`src/rtl/pmem_loader_pkg.sv`:
```
// Shared definitions for the boot-time program loader: word geometry,
// header length and the loader state encoding.
package pmem_loader_pkg;

  localparam int unsigned BYTES_PER_WORD = 4;
  // The header is a single little-endian word holding the word count.
  localparam int unsigned HDR_BYTES      = BYTES_PER_WORD;

  // State encoding kept as plain vector constants so older tools and
  // netlist viewers see stable codes.
  typedef logic [2:0] loader_state_e;

  localparam loader_state_e ST_IDLE  = 3'd0;
  localparam loader_state_e ST_HDR   = 3'd1;
  localparam loader_state_e ST_DATA  = 3'd2;
  localparam loader_state_e ST_WRITE = 3'd3;
  localparam loader_state_e ST_CSUM  = 3'd4;
  localparam loader_state_e ST_DONE  = 3'd5;

endpackage

```
`src/rtl/pmem_loader_if.sv`:
```
// PMEM write port between the loader (master) and program memory (slave).
// PMEM always accepts, so the port is a bare strobe with data and word index.
interface pmem_loader_if #(
  parameter int unsigned ADDR_W = 32
);

  logic              ic1_c_axi_mst_wr_valid;
  logic [31:0]       ic1_axi_mst_wr_data;
  logic [ADDR_W-1:0] ic1_axi_mst_wr_addr;

  modport master (
    output ic1_c_axi_mst_wr_valid,
    output ic1_axi_mst_wr_data,
    output ic1_axi_mst_wr_addr
  );

  modport slave (
    input ic1_c_axi_mst_wr_valid,
    input ic1_axi_mst_wr_data,
    input ic1_axi_mst_wr_addr
  );

endinterface

```
`src/rtl/pmem_loader_byte_word_packer.sv`:
```
// Little-endian byte-to-word packer. The first byte lands in bits 7:0.
// word_o is the combinational word formed by the bytes collected so far plus
// the byte on the input; word_valid_o pulses in the cycle the last byte of a
// word is accepted, so the consumer can act on the word at that same edge.
module byte_word_packer
  import pmem_loader_pkg::*;
#(
  parameter int unsigned NBYTES = BYTES_PER_WORD
) (
  input  logic                  clk,
  input  logic                  rst,
  input  logic                  clear_i,
  input  logic                  byte_valid_i,
  input  logic [7:0]            byte_i,
  output logic [8*NBYTES-1:0]   word_o,
  output logic                  word_valid_o
);

  localparam int unsigned CntW  = (NBYTES > 1) ? $clog2(NBYTES) : 1;
  localparam int unsigned WordW = 8 * NBYTES;

  logic [CntW-1:0]  cnt_q, cnt_d;
  logic [WordW-9:0] shift_q, shift_d;
  logic             lastByte;

  assign lastByte     = (cnt_q == CntW'(NBYTES - 1));
  assign word_o       = {byte_i, shift_q};
  assign word_valid_o = byte_valid_i & lastByte;

  // Shift each accepted byte in from the top; restart counting on clear or
  // after a complete word.
  always_comb begin
    cnt_d   = cnt_q;
    shift_d = shift_q;
    if (clear_i) begin
      cnt_d   = '0;
      shift_d = '0;
    end else if (byte_valid_i) begin
      shift_d = word_o[WordW-1:8];
      cnt_d   = lastByte ? '0 : cnt_q + 1'b1;
    end
  end

  // Byte counter and partial-word storage; reset discards any partial word.
  always_ff @(posedge clk) begin
    if (rst) begin
      cnt_q   <= '0;
      shift_q <= '0;
    end else begin
      cnt_q   <= cnt_d;
      shift_q <= shift_d;
    end
  end

endmodule

```
`src/rtl/pmem_loader.sv`:
```
// Boot-time program loader. Reads a byte stream (LE word count N followed by
// N LE instruction words), writes word k to PMEM word index BASE_ADDR+k and
// keeps the core in reset until a load finishes without error.
// Optional feature macro: PMEM_LOADER_CSUM_EN -- when defined, the stream
// carries a trailing LE 32-bit checksum (sum of the data words mod 2^32) that
// must match for the load to release the core.
module pmem_loader
  import pmem_loader_pkg::*;
#(
  parameter int unsigned       ADDR_W    = 32,
  parameter int unsigned       MAX_WORDS = 512,
  parameter logic [ADDR_W-1:0] BASE_ADDR = '0
) (
  input  logic                clk,
  input  logic                rst,
  input  logic                start,
  input  logic                rx_valid,
  input  logic [7:0]          rx_data,
  output logic                rx_ready,
  pmem_loader_if.master       wr,
  output logic                busy,
  output logic                done,
  output logic                err,
  output logic                core_rst
);

  loader_state_e     state_q, state_d;
  logic [31:0]       nWords_q, nWords_d;
  logic [31:0]       wordIdx_q, wordIdx_d;
  logic              wrValid_q, wrValid_d;
  logic [31:0]       wrData_q, wrData_d;
  logic [ADDR_W-1:0] wrAddr_q, wrAddr_d;
  logic              done_q, done_d;
  logic              err_q, err_d;
  logic              coreRst_q, coreRst_d;
`ifdef PMEM_LOADER_CSUM_EN
  logic [31:0]       csum_q, csum_d;
`endif

  logic              byteFire;
  logic              packClear;
  logic [31:0]       word;
  logic              wordValid;

  assign rx_ready  = (state_q == ST_HDR) || (state_q == ST_DATA) || (state_q == ST_CSUM);
  assign byteFire  = rx_valid & rx_ready;
  assign packClear = start && ((state_q == ST_IDLE) || (state_q == ST_DONE));

  assign busy     = (state_q == ST_HDR) || (state_q == ST_DATA) ||
                    (state_q == ST_WRITE) || (state_q == ST_CSUM);
  assign done     = done_q;
  assign err      = err_q;
  assign core_rst = coreRst_q;

  assign wr.ic1_c_axi_mst_wr_valid = wrValid_q;
  assign wr.ic1_axi_mst_wr_data    = wrData_q;
  assign wr.ic1_axi_mst_wr_addr    = wrAddr_q;

  // One packer serves the header, the data words and the checksum word.
  byte_word_packer #(
    .NBYTES (HDR_BYTES)
  ) u_packer (
    .clk          (clk),
    .rst          (rst),
    .clear_i      (packClear),
    .byte_valid_i (byteFire),
    .byte_i       (rx_data),
    .word_o       (word),
    .word_valid_o (wordValid)
  );

  // Load sequencing: header decode, per-word write strobes, optional
  // checksum verification and the sticky done/err/core-reset status.
  always_comb begin
    state_d   = state_q;
    nWords_d  = nWords_q;
    wordIdx_d = wordIdx_q;
    wrValid_d = 1'b0;
    wrData_d  = wrData_q;
    wrAddr_d  = wrAddr_q;
    done_d    = done_q;
    err_d     = err_q;
    coreRst_d = coreRst_q;
`ifdef PMEM_LOADER_CSUM_EN
    csum_d    = csum_q;
`endif
    case (state_q)
      ST_IDLE, ST_DONE: begin
        if (start) begin
          state_d   = ST_HDR;
          done_d    = 1'b0;
          err_d     = 1'b0;
          coreRst_d = 1'b1;
          wordIdx_d = '0;
`ifdef PMEM_LOADER_CSUM_EN
          csum_d    = '0;
`endif
        end
      end
      ST_HDR: begin
        if (wordValid) begin
          nWords_d = word;
          if (word == 32'd0) begin
`ifdef PMEM_LOADER_CSUM_EN
            state_d   = ST_CSUM;
`else
            state_d   = ST_DONE;
            done_d    = 1'b1;
            coreRst_d = 1'b0;
`endif
          end else if (word > 32'(MAX_WORDS)) begin
            state_d = ST_DONE;
            done_d  = 1'b1;
            err_d   = 1'b1;
          end else begin
            state_d = ST_DATA;
          end
        end
      end
      ST_DATA: begin
        if (wordValid) begin
          state_d   = ST_WRITE;
          wrValid_d = 1'b1;
          wrData_d  = word;
          wrAddr_d  = BASE_ADDR + ADDR_W'(wordIdx_q);
`ifdef PMEM_LOADER_CSUM_EN
          csum_d    = csum_q + word;
`endif
        end
      end
      ST_WRITE: begin
        wordIdx_d = wordIdx_q + 32'd1;
        if (wordIdx_d == nWords_q) begin
`ifdef PMEM_LOADER_CSUM_EN
          state_d   = ST_CSUM;
`else
          state_d   = ST_DONE;
          done_d    = 1'b1;
          coreRst_d = 1'b0;
`endif
        end else begin
          state_d = ST_DATA;
        end
      end
`ifdef PMEM_LOADER_CSUM_EN
      ST_CSUM: begin
        if (wordValid) begin
          state_d   = ST_DONE;
          done_d    = 1'b1;
          err_d     = (word != csum_q);
          coreRst_d = (word != csum_q);
        end
      end
`endif
      default: begin
        state_d = ST_IDLE;
      end
    endcase
  end

  // State and output registers; reset abandons any load in progress and
  // holds the core in reset.
  always_ff @(posedge clk) begin
    if (rst) begin
      state_q   <= ST_IDLE;
      nWords_q  <= '0;
      wordIdx_q <= '0;
      wrValid_q <= 1'b0;
      wrData_q  <= '0;
      wrAddr_q  <= BASE_ADDR;
      done_q    <= 1'b0;
      err_q     <= 1'b0;
      coreRst_q <= 1'b1;
`ifdef PMEM_LOADER_CSUM_EN
      csum_q    <= '0;
`endif
    end else begin
      state_q   <= state_d;
      nWords_q  <= nWords_d;
      wordIdx_q <= wordIdx_d;
      wrValid_q <= wrValid_d;
      wrData_q  <= wrData_d;
      wrAddr_q  <= wrAddr_d;
      done_q    <= done_d;
      err_q     <= err_d;
      coreRst_q <= coreRst_d;
`ifdef PMEM_LOADER_CSUM_EN
      csum_q    <= csum_d;
`endif
    end
  end

endmodule

```
`src/flat_wrapper.sv`:
```
// flat-port wrapper written by rule: the top's interface ports become plain ports
module pmem_loader_flat import pmem_loader_pkg::*;
#(
  parameter int unsigned       ADDR_W    = 32,
  parameter int unsigned       MAX_WORDS = 512,
  parameter logic [ADDR_W-1:0] BASE_ADDR = '0
)
  (clk, rst, start, rx_valid, rx_data, rx_ready, busy, done, err, core_rst, wr_ic1_c_axi_mst_wr_valid, wr_ic1_axi_mst_wr_data, wr_ic1_axi_mst_wr_addr);
  pmem_loader_if #(.ADDR_W(ADDR_W)) wr_i ();
  input  logic clk;
  input  logic rst;
  input  logic start;
  input  logic rx_valid;
  input  logic [7:0] rx_data;
  output logic rx_ready;
  output logic busy;
  output logic done;
  output logic err;
  output logic core_rst;
  output wire logic [$bits(wr_i.ic1_c_axi_mst_wr_valid)-1:0] wr_ic1_c_axi_mst_wr_valid;
  output wire logic [$bits(wr_i.ic1_axi_mst_wr_data)-1:0] wr_ic1_axi_mst_wr_data;
  output wire logic [$bits(wr_i.ic1_axi_mst_wr_addr)-1:0] wr_ic1_axi_mst_wr_addr;
  assign wr_ic1_c_axi_mst_wr_valid = wr_i.ic1_c_axi_mst_wr_valid;
  assign wr_ic1_axi_mst_wr_data = wr_i.ic1_axi_mst_wr_data;
  assign wr_ic1_axi_mst_wr_addr = wr_i.ic1_axi_mst_wr_addr;
  pmem_loader #(.ADDR_W(ADDR_W), .MAX_WORDS(MAX_WORDS), .BASE_ADDR(BASE_ADDR)) u_core (.clk(clk), .rst(rst), .start(start), .rx_valid(rx_valid), .rx_data(rx_data), .rx_ready(rx_ready), .wr(wr_i), .busy(busy), .done(done), .err(err), .core_rst(core_rst));
endmodule
```
`config.mk`:
```
export PLATFORM = ihp-sg13g2
export DESIGN_NAME = pmem_loader_flat
export DESIGN_NICKNAME = d
export VERILOG_FILES = /design/src/rtl/pmem_loader_pkg.sv /design/src/rtl/pmem_loader_if.sv /design/src/rtl/pmem_loader_byte_word_packer.sv /design/src/rtl/pmem_loader.sv /design/src/flat_wrapper.sv
export SDC_FILE = /design/constraint.sdc
export NUM_CORES = 1
export LEC_CHECK = 0
export BUFFER_PORTS_ARGS = -buffer_cell sg13g2_buf_2
export CORE_ASPECT_RATIO = 0.7
export CORE_MARGIN = 20
export CORE_UTILIZATION = 60
export DETAILED_ROUTE_END_ITERATION = 16
export GPL_ROUTABILITY_DRIVEN = 0
export GPL_TIMING_DRIVEN = 0
export PLACE_DENSITY = 0.95
export SYNTH_ARGS = -nofsm -noshare
export SYNTH_HDL_FRONTEND = slang
export SYNTH_SLANG_ARGS = --single-unit
```
`constraint.sdc`:
```
create_clock -name clk -period 3 [get_ports clk]
set_clock_uncertainty 0.05 [all_clocks]
set_input_delay 0.15 -clock clk [delete_from_list [all_inputs] [get_ports clk]]
set_output_delay 0.15 -clock clk [all_outputs]
set_load 0.05 [all_outputs]
```
# --- Yosys cells after proc, flatten, opt, wreduce, memory -nomap -nowiden ---
# Cells that the tools add are included.
word_totals:
  n_memories: 0
  latch_bits: 0
  inputBits: 12
  mem_bits_ro: 0
  ramBits: 0
  wordCells: 78
  output_inout_bits: 70
  ff_bits: 161
op_classes:
  div_mod_pow: 0
  reduce_logical: 21
  mul: 0
  addsub: 2
  n_eq_ne: 15
  shift: 0
  n_lt_le_gt_ge: 1
  muxes: 25
  n_bitwise: 3
op_table:
  columns: ["cell", "n"]
  rows:
  - ["32-bit one-hot mux with 2 select lines", 1]
  - ["32-bit by 1-bit adder with 32-bit output (second input constant)", 1]
  - ["32-bit == test", 1]
  - ["32-bit by 10-bit > comparator with 1-bit output (second input constant)", 1]
  - ["32-bit logical NOT", 1]
  - ["32-bit two-way mux", 1]
  - ["3-bit two-way mux", 6]
  - ["5-bit AND reduction", 3]
  - ["2-bit != test (second input constant)", 7]
  - ["1-bit two-way mux", 12]
  - ["3-bit one-hot mux with 4 select lines", 1]
  - ["3-bit by 2-bit == test with 1-bit output (second input constant)", 2]
  - ["3-bit == test (second input constant)", 2]
  - ["1-bit one-hot mux with 3 select lines", 2]
  - ["2-bit AND reduction", 3]
  - ["2-bit OR reduction", 3]
  - ["1-bit logical OR", 5]
  - ["2-bit nonzero test", 2]
  - ["3-bit by 1-bit == test with 1-bit output (second input constant)", 1]
  - ["3-bit logical NOT", 1]
  - ["3-bit != test (second input constant)", 1]
  - ["3-bit AND reduction", 1]
  - ["3-bit nonzero test", 1]
  - ["2-bit by 1-bit adder with 2-bit output (second input constant)", 1]
  - ["other kinds (6)", 7]

# --- Longest topological paths before layout ---
# Gate-level depths: netlist of the first run.
depth:
  word_depth: 7
  depth_mapped: 11
  ltp_nobuf: 7

# --- Cells and area by module ---
# Synthesis of the first run repeated with hierarchy kept, for this count alone.
unflattened:
  hier_cells: 1026
  hier_area_um2: 16238.5
by_module_without_submodules:
  columns: ["mod", "seq_area_each_um2", "area_each_um2", "instances", "cells_per_inst"]
  rows:
  - ["pmem_loader", 6613.5, 13903.4, 1, 903]
  - ["byte_word_packer", 1273.7, 2335.1, 1, 123]

# --- Worst setup path before layout of the first run ---
# Ideal clock, no wire load.
synth_path:
  path_kind: "register to register"
  from: "register u_core.state_q[0]"
  to: "register u_core.wrAddr_q[0], in the netlist u_core.wr.ic1_axi_mst_wr_addr[0]"
  path_stages_with_launch: 12
  arrival_time_ps: 1518
  n_path_buf: 5
  period_less_slack_ps: 1694
  t_required_ps: 2824
  path_slack_ps: 1306
  cell_sequence: "dfrbpq_1 buf_1 xor2_1 mux2_1 and2_1 buf_1 nand4_1 buf_1 buf_2 buf_1 nand2_1 a21oi_1"
synth_between:
  elab_chain_len: 6
  word_cells_on_any_way: 8
synth_rtl:
  columns: ["item", "line_no", "source"]
  rows:
  - ["start, declared", "pmem_loader.sv:27", "loader_state_e state_q, state_d;"]
  - ["start signal, assigned", "pmem_loader.sv:178", "state_q <= state_d;"]
  - ["3-bit by 1-bit == test with 1-bit output / 3-bit by 2-bit == test with 1-bit output (equally long branches)", "pmem_loader.sv:45", "assign rx_ready = (state_q == ST_HDR) || (state_q == ST_DATA) || (state_q == ST_CSUM);"]
  - ["1-bit logical OR", "pmem_loader.sv:45", null]
  - ["1-bit logical OR *", "pmem_loader.sv:45", null]
  - ["net rx_ready", "flat_wrapper.sv:15", "output logic rx_ready;"]
  - ["1-bit AND *", "pmem_loader.sv:46", "assign byteFire = rx_valid & rx_ready;"]
  - ["1-bit AND *", "pmem_loader_byte_word_packer.sv:28", "assign word_valid_o = byte_valid_i & lastByte;"]
  - ["2-bit AND reduction (no line) *", null, null]
  - ["end signal, assigned", "pmem_loader.sv:183", "wrAddr_q <= wrAddr_d;"]
  - ["end, declared", "pmem_loader.sv:32", "logic [ADDR_W-1:0] wrAddr_q, wrAddr_d;"]
# Mark *: on every way through the listed nets, which the timed path passes. The rest lies on a longest branch.
# A chain may end at the register's enable or synchronous reset.

# --- Final worst setup path of the first run ---
layout_path:
  from: "register u_core.state_q[1]"
  to: "register u_core.wrData_q[28], in the netlist u_core.wr.ic1_axi_mst_wr_data[28]"
layout_between:
  elab_chain_len: 6
  word_cells_on_any_way: 8
layout_rtl:
  columns: ["item", "line_no", "source"]
  rows:
  - ["3-bit by 1-bit == test with 1-bit output / 3-bit by 2-bit == test with 1-bit output (equally long branches)", "pmem_loader.sv:45, pmem_loader.sv:87", null]
  - ["1-bit logical OR (2 in series)", "pmem_loader.sv:45", null]
  - ["1-bit AND", "pmem_loader.sv:46", null]
  - ["1-bit AND", "pmem_loader_byte_word_packer.sv:28", null]
  - ["2-bit AND reduction (no line) *", null, null]
  - ["end signal, assigned", "pmem_loader.sv:182", "wrData_q <= wrData_d;"]
  - ["end, declared", "pmem_loader.sv:31", "logic [31:0] wrData_q, wrData_d;"]
# Every way passes the cells marked *; elsewhere a longest branch is shown, timed or not.

==> key figures, run 1 <==
Finish
  – Sequential cell area: 7890 sq um
  – Area growth, synth to finish: 25.2%
  – Fraction of layout cells with a size suffix above 1: 11.0%
  – Area taken by multi-input logic gates: 6880 sq um
  – Fillers: 1051
  – Post-layout util: 77.3%
  – Final nets: 1411
  – Antenna diodes: 0

Setup path
  – Critical path required time: 3.20 ns
  – Critical path class: reg -> reg
  – Setup crit end kind: flip-flop
  – Reg2reg start: u_core.state_q[1]
  – Worst Path Arrival: 2.69 ns
  – Crit path max fanout: 8
  – Reg-to-reg endpoint: u_core.wr.ic1_axi_mst_wr_data[28]
  – Reg-to-reg slack, setup: 0.50 ns
  – Setup crit start kind: flip-flop
  – Path depth of the worst reg2reg path: 15

Clock network
  – TritonCTS clock tree: built
  – CTS max path bufs: 3
  – Root buf cell: buf_8
  – CTS sink count: 161
  – Total CTS buffers: 49
  – Post-CTS setup buffer count: 0
  – Clock slew at reported path FFs: 0.03 ns
  – H-tree depth: 5
  – PostCTS Resize Cnt: 0
  – Skew-Pair Late Insertion Delay: 0.37 ns

Logic synthesis
  – Syn Std Cell Area: 15800 sq um
  – Synth Flop Type: dfrbpq_1
  – Post-synth cell types: 34
  – Syn avg cell area: 15.3 sq um
  – #FFs+latches synth: 161
  – Post-Synthesis Cells: 1035
  – Synth warnings: 1
  – Sequential fraction of the synthesis area: 49.8%

Worst hold path
  – Worst Min Path Start: rst
  – Worst Hold Path Cells: 3
  – Min-Delay Path Class: in -> reg
  – Hold path endpoint: u_core.state_q[1]

Routing
  – DRT Pass-1 Iters: 5
  – Vias: 8571
  – DRT Wirelength: 39.6 mm
  – Routed vias/inst: 6.13
  – Starting DRT DRC Count: 747
  – # DRC: 0
  – Antenna Nets Post-Route: 0
  – Wire per inst: 28.3 um

Floorplanning
  – Die ar.: 41200 sq um
  – Num rows: 35
  – Ports: 82
  – Die W: 234 um
  – Initial Util: 61.7%
  – CORE AREA: 25700 sq um
  – Die Y: 176 um
  – Tap Count: 0

GRT
  – Pin count of the biggest net entering global routing: 17
  – Remaining Overflow, GRT: 0
  – Global-route wire length before repair: 60.3 mm
  – Initial antenna violation count: 0
  – Total track usage: 12.7%
  – Number of global-route vias before repair: 8431

STA
  – Final min period: 2.50 ns
  – TNS Setup: 0 ns
  – Hold Vio Cnt, Final: 0
  – Max-slew headroom: 80.6%
  – Final slew viol count: 0
  – Fmax: 401 MHz
  – Final Cycle Share: 83.2%
  – # setup viols final: 0
  – Worst Tran Pin Value: 0.487 ns
  – RSZ-0062 raised after global routing: no
  – Max-fanout violation count: 1

Outcome
  – Failing checks: max-fanout violations
  – Status: complete, but fails checks

Run
  – Max-Cap Viols: 0

Power
  – Leak pwr: 495 nW
  – Pwr per Cell Area: 270 nW/um^2
  – Max IR drop VDD: 9.62 mV

Placed design
  – PortBufs: 80
  – Dpl hpwl: 29.3 mm
[through the flow]
stage          power, mW  hold WS (ns)  std cells  worst slack [ns]  cell area, sq um
3_3_place_gp        3.04         0.236       1275             0.927             17700
6_report            5.36        0.0883       1398             0.505             19800
3_5_place_dp        3.05         0.239       1340             0.555             18200
4_1_cts             5.36        0.0725       1398             0.519             19800
5_1_grt             5.47        0.0652       1398             0.314             19800
2_1_floorplan       3.01         0.206       1195              1.31             17000
[area by class of cell]
class | instances | area share, %
inverter | 17 | 0.466
timing repair buffer | 153 | 6.69
clock buffer | 49 | 7.58
buffer | 100 | 4.90
sequential | 161 | 39.8
multi-input combinational | 756 | 34.7
tie | 161 | 5.89
clock inverter | 1 | 0.0274
[routing by layer]
layer	part of all wire [%]	wire length, um	vias up	track usage [%]
Metal1	-	-	4179	-
Metal2	48	19000	3827	31.2
Metal3	43	17000	521	19.8
Metal4	7.8	3080	44	1.12
Metal5	1.3	508	-	0.168
[power by group]
part | total, mW | switching [mW] | internal (mW)
sequential | 2.92 | 0.00502 | 2.91
combinational | 0.129 | 0.0977 | 0.0312
clock | 2.31 | 0.731 | 1.58
total | 5.36 | 0.834 | 4.52
[worst max path at each step]
stage	start	to	slack, ns	cells after the start
detailed placement	u_core.state_q[1]	u_core.wr.ic1_axi_mst_wr_data[29]	0.55	15
global route	u_core.state_q[1]	u_core.wr.ic1_axi_mst_wr_data[26]	0.31	15
floorplan	u_core.state_q[0]	u_core.wr.ic1_axi_mst_wr_addr[0]	1.31	11
CTS	u_core.state_q[1]	u_core.wr.ic1_axi_mst_wr_data[29]	0.52	15
finish	u_core.state_q[1]	u_core.wr.ic1_axi_mst_wr_data[28]	0.50	15
global placement	u_core.wordIdx_q[0]	u_core.done	0.93	9
[cell usage after synthesis, types with 8 or more instances]
cell	count	area, sq um
nor4_1	16	174
a22oi_1	10	108
nand3_1	25	227
nand3b_1	11	140
nor3_1	16	145
xor2_1	17	247
xnor2_1	21	305
nor2b_1	14	127
nor2_1	60	435
a21o_1	9	114
and2_1	10	90.7
nand4_1	20	218
and3_1	8	102
inv_1	17	92.5
nand2b_1	9	81.6
mux2_1	9	163
dfrbpq_1	161	7890
a21oi_1	166	1510
nand2_1	270	1960
buf_1	81	588
o21ai_1	36	327
[worst max-delay path, stage by stage (launching register included)]
cell and delay, ns:
dfrbpq_1 0.17, buf_1 0.09, buf_1 0.18, xor2_1 0.11, mux2_1 0.18, and2_1 0.10
buf_1 0.10, buf_1 0.17, nand4_1 0.09, buf_1 0.09, buf_2 0.11, buf_1 0.30
buf_1 0.17, buf_1 0.24, nand2_1 0.12, a21oi_1 0.09
[cells in the final DEF (no fill, tap or decap), types with 21 or more instances in the layout]
cell type,n
nand2_1,270
a21oi_1,166
dfrbpq_1,161
tiehi,161
buf_1,146
buf_2,87
nor2_1,60
buf_8,39
o21ai_1,36
nand3_1,25
xnor2_1,21
[cell families (layout without fill, tap and decap cells)]
family | count (synthesis) | after routing | synth area share (%)
XOR/XNOR | 38 | 38 | 3.48
flip-flops | 161 | 161 | 49.8
other | 1 | 161 | 0.0458
buffers and inverters | 117 | 320 | 6.72
AO/OA/AOI/OAI | 226 | 226 | 13.4
multiplexers | 9 | 9 | 1.03
AND/OR/NAND/NOR | 483 | 483 | 25.5
[what timing repair did]
item | in CTS | in global routing
endpoints found under the setup margin | 0 | 0
endpoints found under the hold margin | 23 | 0
hold buffers | 8 | 0
[flip-flops by register name, indices dropped and copies added (netlist names)]
register,flops
u_core.core_rst,1
u_core.done,1
u_core.err,1
u_core.nWords_q,32
u_core.state_q,3
u_core.u_packer.cnt_q,2
u_core.u_packer.shift_q,24
u_core.wordIdx_q,32
u_core.wr.ic1_axi_mst_wr_addr,32
u_core.wr.ic1_axi_mst_wr_data,32
u_core.wr.ic1_c_axi_mst_wr_valid,1
Note: power is estimated with default switching activity, not from simulation.
==> run 2, diff against run 1 <==
==> constraint.sdc (replaced) <==
create_clock -name clk -period 2.5 [get_ports clk]
set_clock_uncertainty 0.05 [all_clocks]
set_input_delay 0.125 -clock clk [delete_from_list [all_inputs] [get_ports clk]]
set_output_delay 0.125 -clock clk [all_outputs]
set_load 0.05 [all_outputs]
==> key figures, run 2 (synthesis gave the netlist of run 1 again) <==
Outcome
  – Status: complete, but fails checks
  – Failing checks: max-fanout violations

STA
  – Fmax: 415 MHz (+3.5%)
  – TNS Setup: 0 ns (unchanged)
  – Final min period: 2.41 ns (-0.0848 ns)
  – RSZ-0062 raised after global routing: no
  – Fin Hold WS: 0.0682 ns (-0.0201 ns)
  – Max-slew headroom: 81.7% (+1.1 points)
  – Smallest setup slack after layout: 0.0896 ns (-0.415 ns)
  – Final slew viol count: 0 (unchanged)
  – Final Cycle Share: 96.4% (+13 points)
  – Hold Vio Cnt, Final: 0 (unchanged)
  – Max-fanout violation count: 1 (unchanged)
  – # setup viols final: 0 (unchanged)
  – Worst Tran Pin Value: 0.460 ns (-0.0269 ns)

GRT
  – Number of global-route vias before repair: 8431 (unchanged)
  – Total track usage: 12.7% (unchanged)
  – Initial antenna violation count: 0 (unchanged)
  – Remaining Overflow, GRT: 0 (unchanged)
  – Global-route wire length before repair: 60.3 mm (unchanged)
  – Pin count of the biggest net entering global routing: 17 (unchanged)

Routing
  – Antenna Nets Post-Route: 0 (unchanged)
  – DR top layer: Metal5
  – Metal2 wire length: 18.9 mm (-0.57%)
  – DRT Pass-1 Iters: 5 (unchanged)
  – Starting DRT DRC Count: 791 (+5.9%)
  – DRT Wirelength: 39.6 mm (about the same)
  – Metal4 wire len: 3.23 mm (+5.0%)
  – # DRC: 0 (unchanged)
  – Wire per inst: 28.3 um (about the same)
  – Routed vias/inst: 6.17 (+0.57%)
  – Vias: 8620 (+0.57%)
  – Metal3 wire length: 17.1 mm (+0.25%)

Clock network
  – TritonCTS clock tree: built
  – CTS max path bufs: 3 (unchanged)
  – Total CTS buffers: 49 (unchanged)
  – Root buf cell: buf_8
  – CTS sink count: 161 (unchanged)
  – Skew-Pair Late Insertion Delay: 0.38 ns (about the same)
  – Post-CTS setup buffer count: 0 (unchanged)
  – H-tree depth: 5 (unchanged)
  – Clock slew at reported path FFs: 0.03 ns (about the same)

Setup path
  – Worst path top cell family by delay: simple AND/OR/NAND/NOR gates
  – CP max stage cell: nor4_2
  – Setup crit end kind: flip-flop
  – Slowest Stage Delay on Critical Path: 0.39 ns (+0.09 ns)
  – Critical path class: reg -> reg
  – Critical path required time: 2.69 ns (-0.51 ns)
  – CP dominant cell by count: nand4_1
  – Critical path, cell by cell: buf_8, buf_1, nand4_1, buf_2, nor4_2, nand3_1, nand3b_1, a21oi_2, nand4_1, o21ai_1
  – WP buf/inv: 3 (-6)
  – Crit path max fanout: 8 (unchanged)
  – Worst Path Arrival: 2.60 ns (-0.09 ns)
  – Setup crit start kind: flip-flop

Finish
  – Fraction of layout cells with a size suffix above 1: 11.2% (+0.21 points)
  – Fillers: 1053 (+0.19%)
  – Post-layout util: 77.4% (about the same)
  – Commonest non-fill, non-tap cell in the layout: nand2_1
  – Area taken by multi-input logic gates: 6880 sq um (unchanged)
  – Final nets: 1411 (unchanged)
  – Sequential cell area: 7890 sq um (unchanged)
  – Final Non-Filler Cells: 1398 (unchanged)
  – Fin area: 19800 sq um (about the same)
  – Area growth, synth to finish: 25.3% (about the same)
  – Antenna diodes: 0 (unchanged)
  – Most frequent cells in the layout: 270 x nand2_1, 166 x a21oi_1, 161 x dfrbpq_1, 161 x tiehi, 143 x buf_1

Power
  – Max IR drop VDD: 11.6 mV (+21%)
  – Pwr per Cell Area: 324 nW/um^2 (+20%)
  – Total power: 6.43 mW (+20%)
  – Leak pwr: 494 nW (about the same)

Worst hold path
  – Min-Delay Path Class: in -> reg

Floorplanning
  – Initial Util: 61.7% (unchanged)
  – Die W: 234 um (unchanged)
  – Die Y: 176 um (unchanged)
  – Num rows: 35 (unchanged)
  – Die ar.: 41200 sq um (unchanged)
  – Tap Count: 0 (unchanged)
  – Ports: 82 (unchanged)
  – CORE AREA: 25700 sq um (unchanged)

Placed design
  – Dpl hpwl: 29.3 mm (unchanged)
  – Placed Instances: 1340 (unchanged)
  – Post-DP Area: 18200 sq um (unchanged)
  – PortBufs: 80 (unchanged)
  – Pre-CTS setup slack: 0.0547 ns (-0.500 ns)

Run
  – Max-Cap Viols: 0 (unchanged)
run 2: changes by cell type in the layout (fill, tap and decap cells not counted):
cell and change:
buf_1 -3, buf_2 +3
run 2: tightest hold or removal path, delay by kind of cell:
kind,cells,cell delay [ns]
compound gates,1,0.03
buf+inv,1,0.16
simple gates,1,0.14
run 2: worst paths after layout:
kind	startpoint	endpoint	slack, ns	depth (start not counted)
setup / recovery	u_core.wordIdx_q[2]	u_core.done	0.09	10
hold / removal	rst	u_core.state_q[1]	0.07	3
setup reg to reg	u_core.wordIdx_q[2]	u_core.done	0.09	10
hold reg to reg	u_core.wr.ic1_axi_mst_wr_addr[31]	u_core.wr.ic1_axi_mst_wr_addr[31]	0.24	2
run 2: area by class of cell:
cell class              instances  area share, %
tie cells                     161           5.89
plain buffers                 100           4.90
inverters                      17          0.466
repair buffers                153           6.72
clock inverters                 1         0.0274
multi-input cells             756           34.7
clock buffers                  49           7.58
flip-flops and latches        161           39.7
run 2: routing by layer:
metal,track usage (%),vias to the layer above
Metal1,-,4173
Metal3,19.8,554
Metal2,31.2,3831
Metal5,0.168,-
Metal4,1.12,62
run 2: power by group:
part | internal [mW] | total (mW) | switching [mW]
Combinational | 0.0376 | 0.155 | 0.117
Clock | 1.90 | 2.78 | 0.881
Sequential | 3.49 | 3.50 | 0.00582
run 2: timing repair:
| action | CTS | global route |
|---|---|---|
| resized for setup | 0 | 3 |
| hold buffers | 8 | 0 |
| hold endpoints to repair | 24 | 0 |
| endpoints found under the setup margin | 0 | 40 |
==> run 3, diff against run 2 <==
--- a/config.mk
+++ b/config.mk
@@ -12,7 +12,8 @@
 export DETAILED_ROUTE_END_ITERATION = 16
 export GPL_ROUTABILITY_DRIVEN = 0
 export GPL_TIMING_DRIVEN = 0
-export PLACE_DENSITY = 0.95
+export PLACE_DENSITY = 0.94
 export SYNTH_ARGS = -nofsm -noshare
 export SYNTH_HDL_FRONTEND = slang
+export SYNTH_HIERARCHICAL = 1
 export SYNTH_SLANG_ARGS = --single-unit
==> key figures, run 3 <==
Floorplanning
  – Initial Util: 62.5% (+0.78 points)
  – Num rows: 35 (unchanged)
  – Die Y: 178 um (+0.96%)
  – Die ar.: 42000 sq um (+2.0%)
  – Die W: 237 um (+1.0%)
  – CORE AREA: 26000 sq um (+1.2%)
  – Ports: 82 (unchanged)
  – Tap Count: 0 (unchanged)

Placed design
  – Dpl hpwl: 29.1 mm (-0.58%)
  – Pre-CTS setup slack: -0.289 ns (-0.344 ns)
  – Placed Instances: 1328 (-0.90%)
  – Post-DP Area: 18600 sq um (+2.1%)
  – PortBufs: 81 (+1.3%)

Logic synthesis
  – Post-synth top area cell: dfrbpq_1
  – Synth Flop Type: dfrbpq_1
  – Most frequent cell after synthesis: nand2_1
  – Syn avg cell area: 15.8 sq um (+3.4%)
  – Post-Synthesis Cells: 1026 (-0.87%)
  – Synth warnings: 5 (+4)
  – Syn Std Cell Area: 16200 sq um (+2.5%)
  – Area share of the largest cell type after synthesis: 48.6% (-1.2 points)
  – #FFs+latches synth: 161 (unchanged)
  – Synth top area cells: dfrbpq_1 49%, nand2_1 11%, a21oi_1 8.6%
  – Post-synth cell types: 37 (+8.8%)
  – Post-synth top cells: 238 x nand2_1, 161 x dfrbpq_1, 154 x a21oi_1, 57 x buf_1, 49 x nor2_1
  – Sequential fraction of the synthesis area: 48.6% (-1.2 points)

Setup path
  – Slowest Stage Delay on Critical Path: 0.25 ns (-0.14 ns)
  – Setup crit end kind: flip-flop
  – Worst path top cell family by delay: simple AND/OR/NAND/NOR gates
  – Crit path max fanout: 8 (unchanged)
  – Critical path required time: 2.68 ns (about the same)
  – CP max stage cell: or4_1
  – Setup crit start kind: flip-flop
  – Reg-to-reg slack, setup: 0.03 ns (-0.05 ns)
  – Worst Path Arrival: 2.64 ns (+0.04 ns)
  – Critical path, cell by cell: buf_8, buf_1, nand4_1, buf_4, or3_1, buf_4, buf_1, or4_1, buf_2, nor4_1, nor4_2, nor4_2, a221oi_1, nor3_2
  – WP buf/inv: 6 (+3)
  – Critical path class: reg -> reg

Power
  – Pwr per Cell Area: 340 nW/um^2 (+5.0%)
  – Clock power share: 40.4% (-2.8 points)
  – Part of the power in registers: 51.3% (-3.1 points)
  – P_int: 5.64 mW (+3.9%)
  – Leak pwr: 504 nW (+1.9%)
  – Sw power: 1.28 mW (+27%)
  – Max IR drop VDD: 7.62 mV (-34%)
  – Total power: 6.92 mW (+7.5%)
  – Sw Share: 18.5% (+2.9 points)
  – Comb power frac: 8.3% (+5.9 points)

STA
  – # setup viols final: 0 (unchanged)
  – TNS Setup: 0 ns (unchanged)
  – Fmax: 406 MHz (-2.2%)
  – Final min period: 2.47 ns (+0.0549 ns)
  – Worst Tran Pin Value: 0.436 ns (-0.0237 ns)
  – Final slew viol count: 0 (unchanged)
  – Final Cycle Share: 98.6% (+2.2 points)
  – Max-fanout violation count: 1 (unchanged)
  – Hold Vio Cnt, Final: 0 (unchanged)
  – Max-slew headroom: 82.6% (+0.95 points)
  – Fin Hold WS: 0.0309 ns (-0.0372 ns)
  – Smallest setup slack after layout: 0.0347 ns (-0.0549 ns)

Finish
  – Post-layout util: 78.2% (+0.89 points)
  – Antenna diodes: 0 (unchanged)
  – Commonest non-fill, non-tap cell in the layout: nand2_1
  – Final Non-Filler Cells: 1391 (-0.50%)
  – Most frequent cells in the layout: 238 x nand2_1, 161 x dfrbpq_1, 161 x tiehi
  – Area growth, synth to finish: 25.2%
  – Fin area: 20300 sq um (+2.4%)
  – Final nets: 1404 (-0.50%)
  – Fraction of layout cells with a size suffix above 1: 16.1% (+4.9 points)

Routing
  – Metal2 wire length: 19.5 mm (+3.4%)
  – Vias: 8796 (+2.0%)
  – # DRC: 0 (unchanged)
  – DR top layer: Metal5
  – Wire per inst: 29.5 um (+4.0%)
  – DRT Pass-1 Iters: 5 (unchanged)
  – Metal3 wire length: 17.1 mm (+0.42%)
  – Starting DRT DRC Count: 857 (+8.3%)
  – DRT Wirelength: 41.0 mm (+3.5%)
  – Antenna Nets Post-Route: 0 (unchanged)
  – Routed vias/inst: 6.32 (+2.6%)
  – Metal4 wire len: 3.89 mm (+21%)

GRT
  – Remaining Overflow, GRT: 0 (unchanged)
  – Number of global-route vias before repair: 8543 (+1.3%)
  – Pin count of the biggest net entering global routing: 17 (unchanged)
  – Global-route wire length before repair: 62.0 mm (+2.9%)
  – Total track usage: 12.9% (+0.19 points)
  – Initial antenna violation count: 0 (unchanged)

Clock network
  – TritonCTS clock tree: built
  – CTS sink count: 161 (unchanged)
  – Clock slew at reported path FFs: 0.03 ns (about the same)
  – H-tree depth: 5 (unchanged)
  – Skew-Pair Late Insertion Delay: 0.38 ns (about the same)
  – Total CTS buffers: 49 (unchanged)
  – CTS max path bufs: 3 (unchanged)
  – Root buf cell: buf_8

Outcome
  – Failing checks: max-fanout violations
  – Status: complete, but fails checks

Worst hold path
  – Min-Delay Path Class: in -> reg

Run
  – Max-Cap Viols: 0 (unchanged)
run 3: cell count changes in the layout (fill, tap and decap cells not counted), sizes merged, moves of 4 or more:
cell / previous run / this run
mux2: 9 / 4
nor2b: 14 / 3
buf: 294 / 303
a21o: 9 / 5
nand2: 270 / 238
nor2: 60 / 51
nand3: 25 / 15
nand2b: 9 / 36
inv: 18 / 25
nor4: 19 / 29
a21oi: 167 / 172
or3: 1 / 8
run 3: tightest hold or removal path: cells and delay by family:
family,cells,cell delay [ns]
buf+inv,2,0.17
simple gates,1,0.09
compound gates,1,0.03
run 3: logic make-up (layout without fill, tap and decap cells):
group                  Yosys count  in the layout  share of synthesized area, %
buffers and inverters          131            337                          9.25
multiplexers                     4              4                         0.447
AND/OR/NAND/NOR                463            463                          24.6
flip-flops                     161            161                          48.6
AO/OA/AOI/OAI                  228            228                          13.7
XOR/XNOR                        37             37                          3.31
other                            2            161                        0.0894
run 3: final timing paths:
kind,start,endpoint,cells after the start
worst max-delay path,u_core/wordIdx_q[6],u_core/done,14
worst min-delay path,rst,u_core/u_packer/shift_q[14],4
worst max register to register,u_core/wordIdx_q[6],u_core/done,14
worst min register to register,u_core/wr.ic1_axi_mst_wr_addr[10],u_core/wr.ic1_axi_mst_wr_addr[10],2
run 3: final cells by class:
class | instances | area (sq um)
timing repair buffer | 156 | 1390
clock inverter | 1 | 5.44
tie | 161 | 1170
sequential | 161 | 7890
fill | 1018 | 5650
buffer | 107 | 1370
multi-input combinational | 732 | 6860
inverter | 24 | 132
clock buffer | 49 | 1500
run 3: repair_timing:
action / 4_1_cts / 5_1_grt
setup buffers: 0 / 4
setup endpoints to repair: 70 / 80
endpoints found under the hold margin: 14 / 0
cloned: 0 / 0
pin swaps: 0 / 3
gates resized for setup: 9 / 10
hold buffers: 8 / 0
run 3: power groups by stage:
stage	Sequential [mW]	Combinational [mW]	Clock [mW]
after floorplan	3.57	0.368	0
after global placement	3.58	0.473	0
after detailed placement	3.58	0.519	0
after CTS	3.55	0.542	2.77
after global routing	3.55	0.602	2.91
final	3.55	0.574	2.80
run 3: routing by layer:
metal / vias up / track usage (%)
Metal1: 4144 / -
Metal2: 3961 / 32.1
Metal3: 635 / 19.6
Metal4: 56 / 1.32
Metal5: - / 0.125
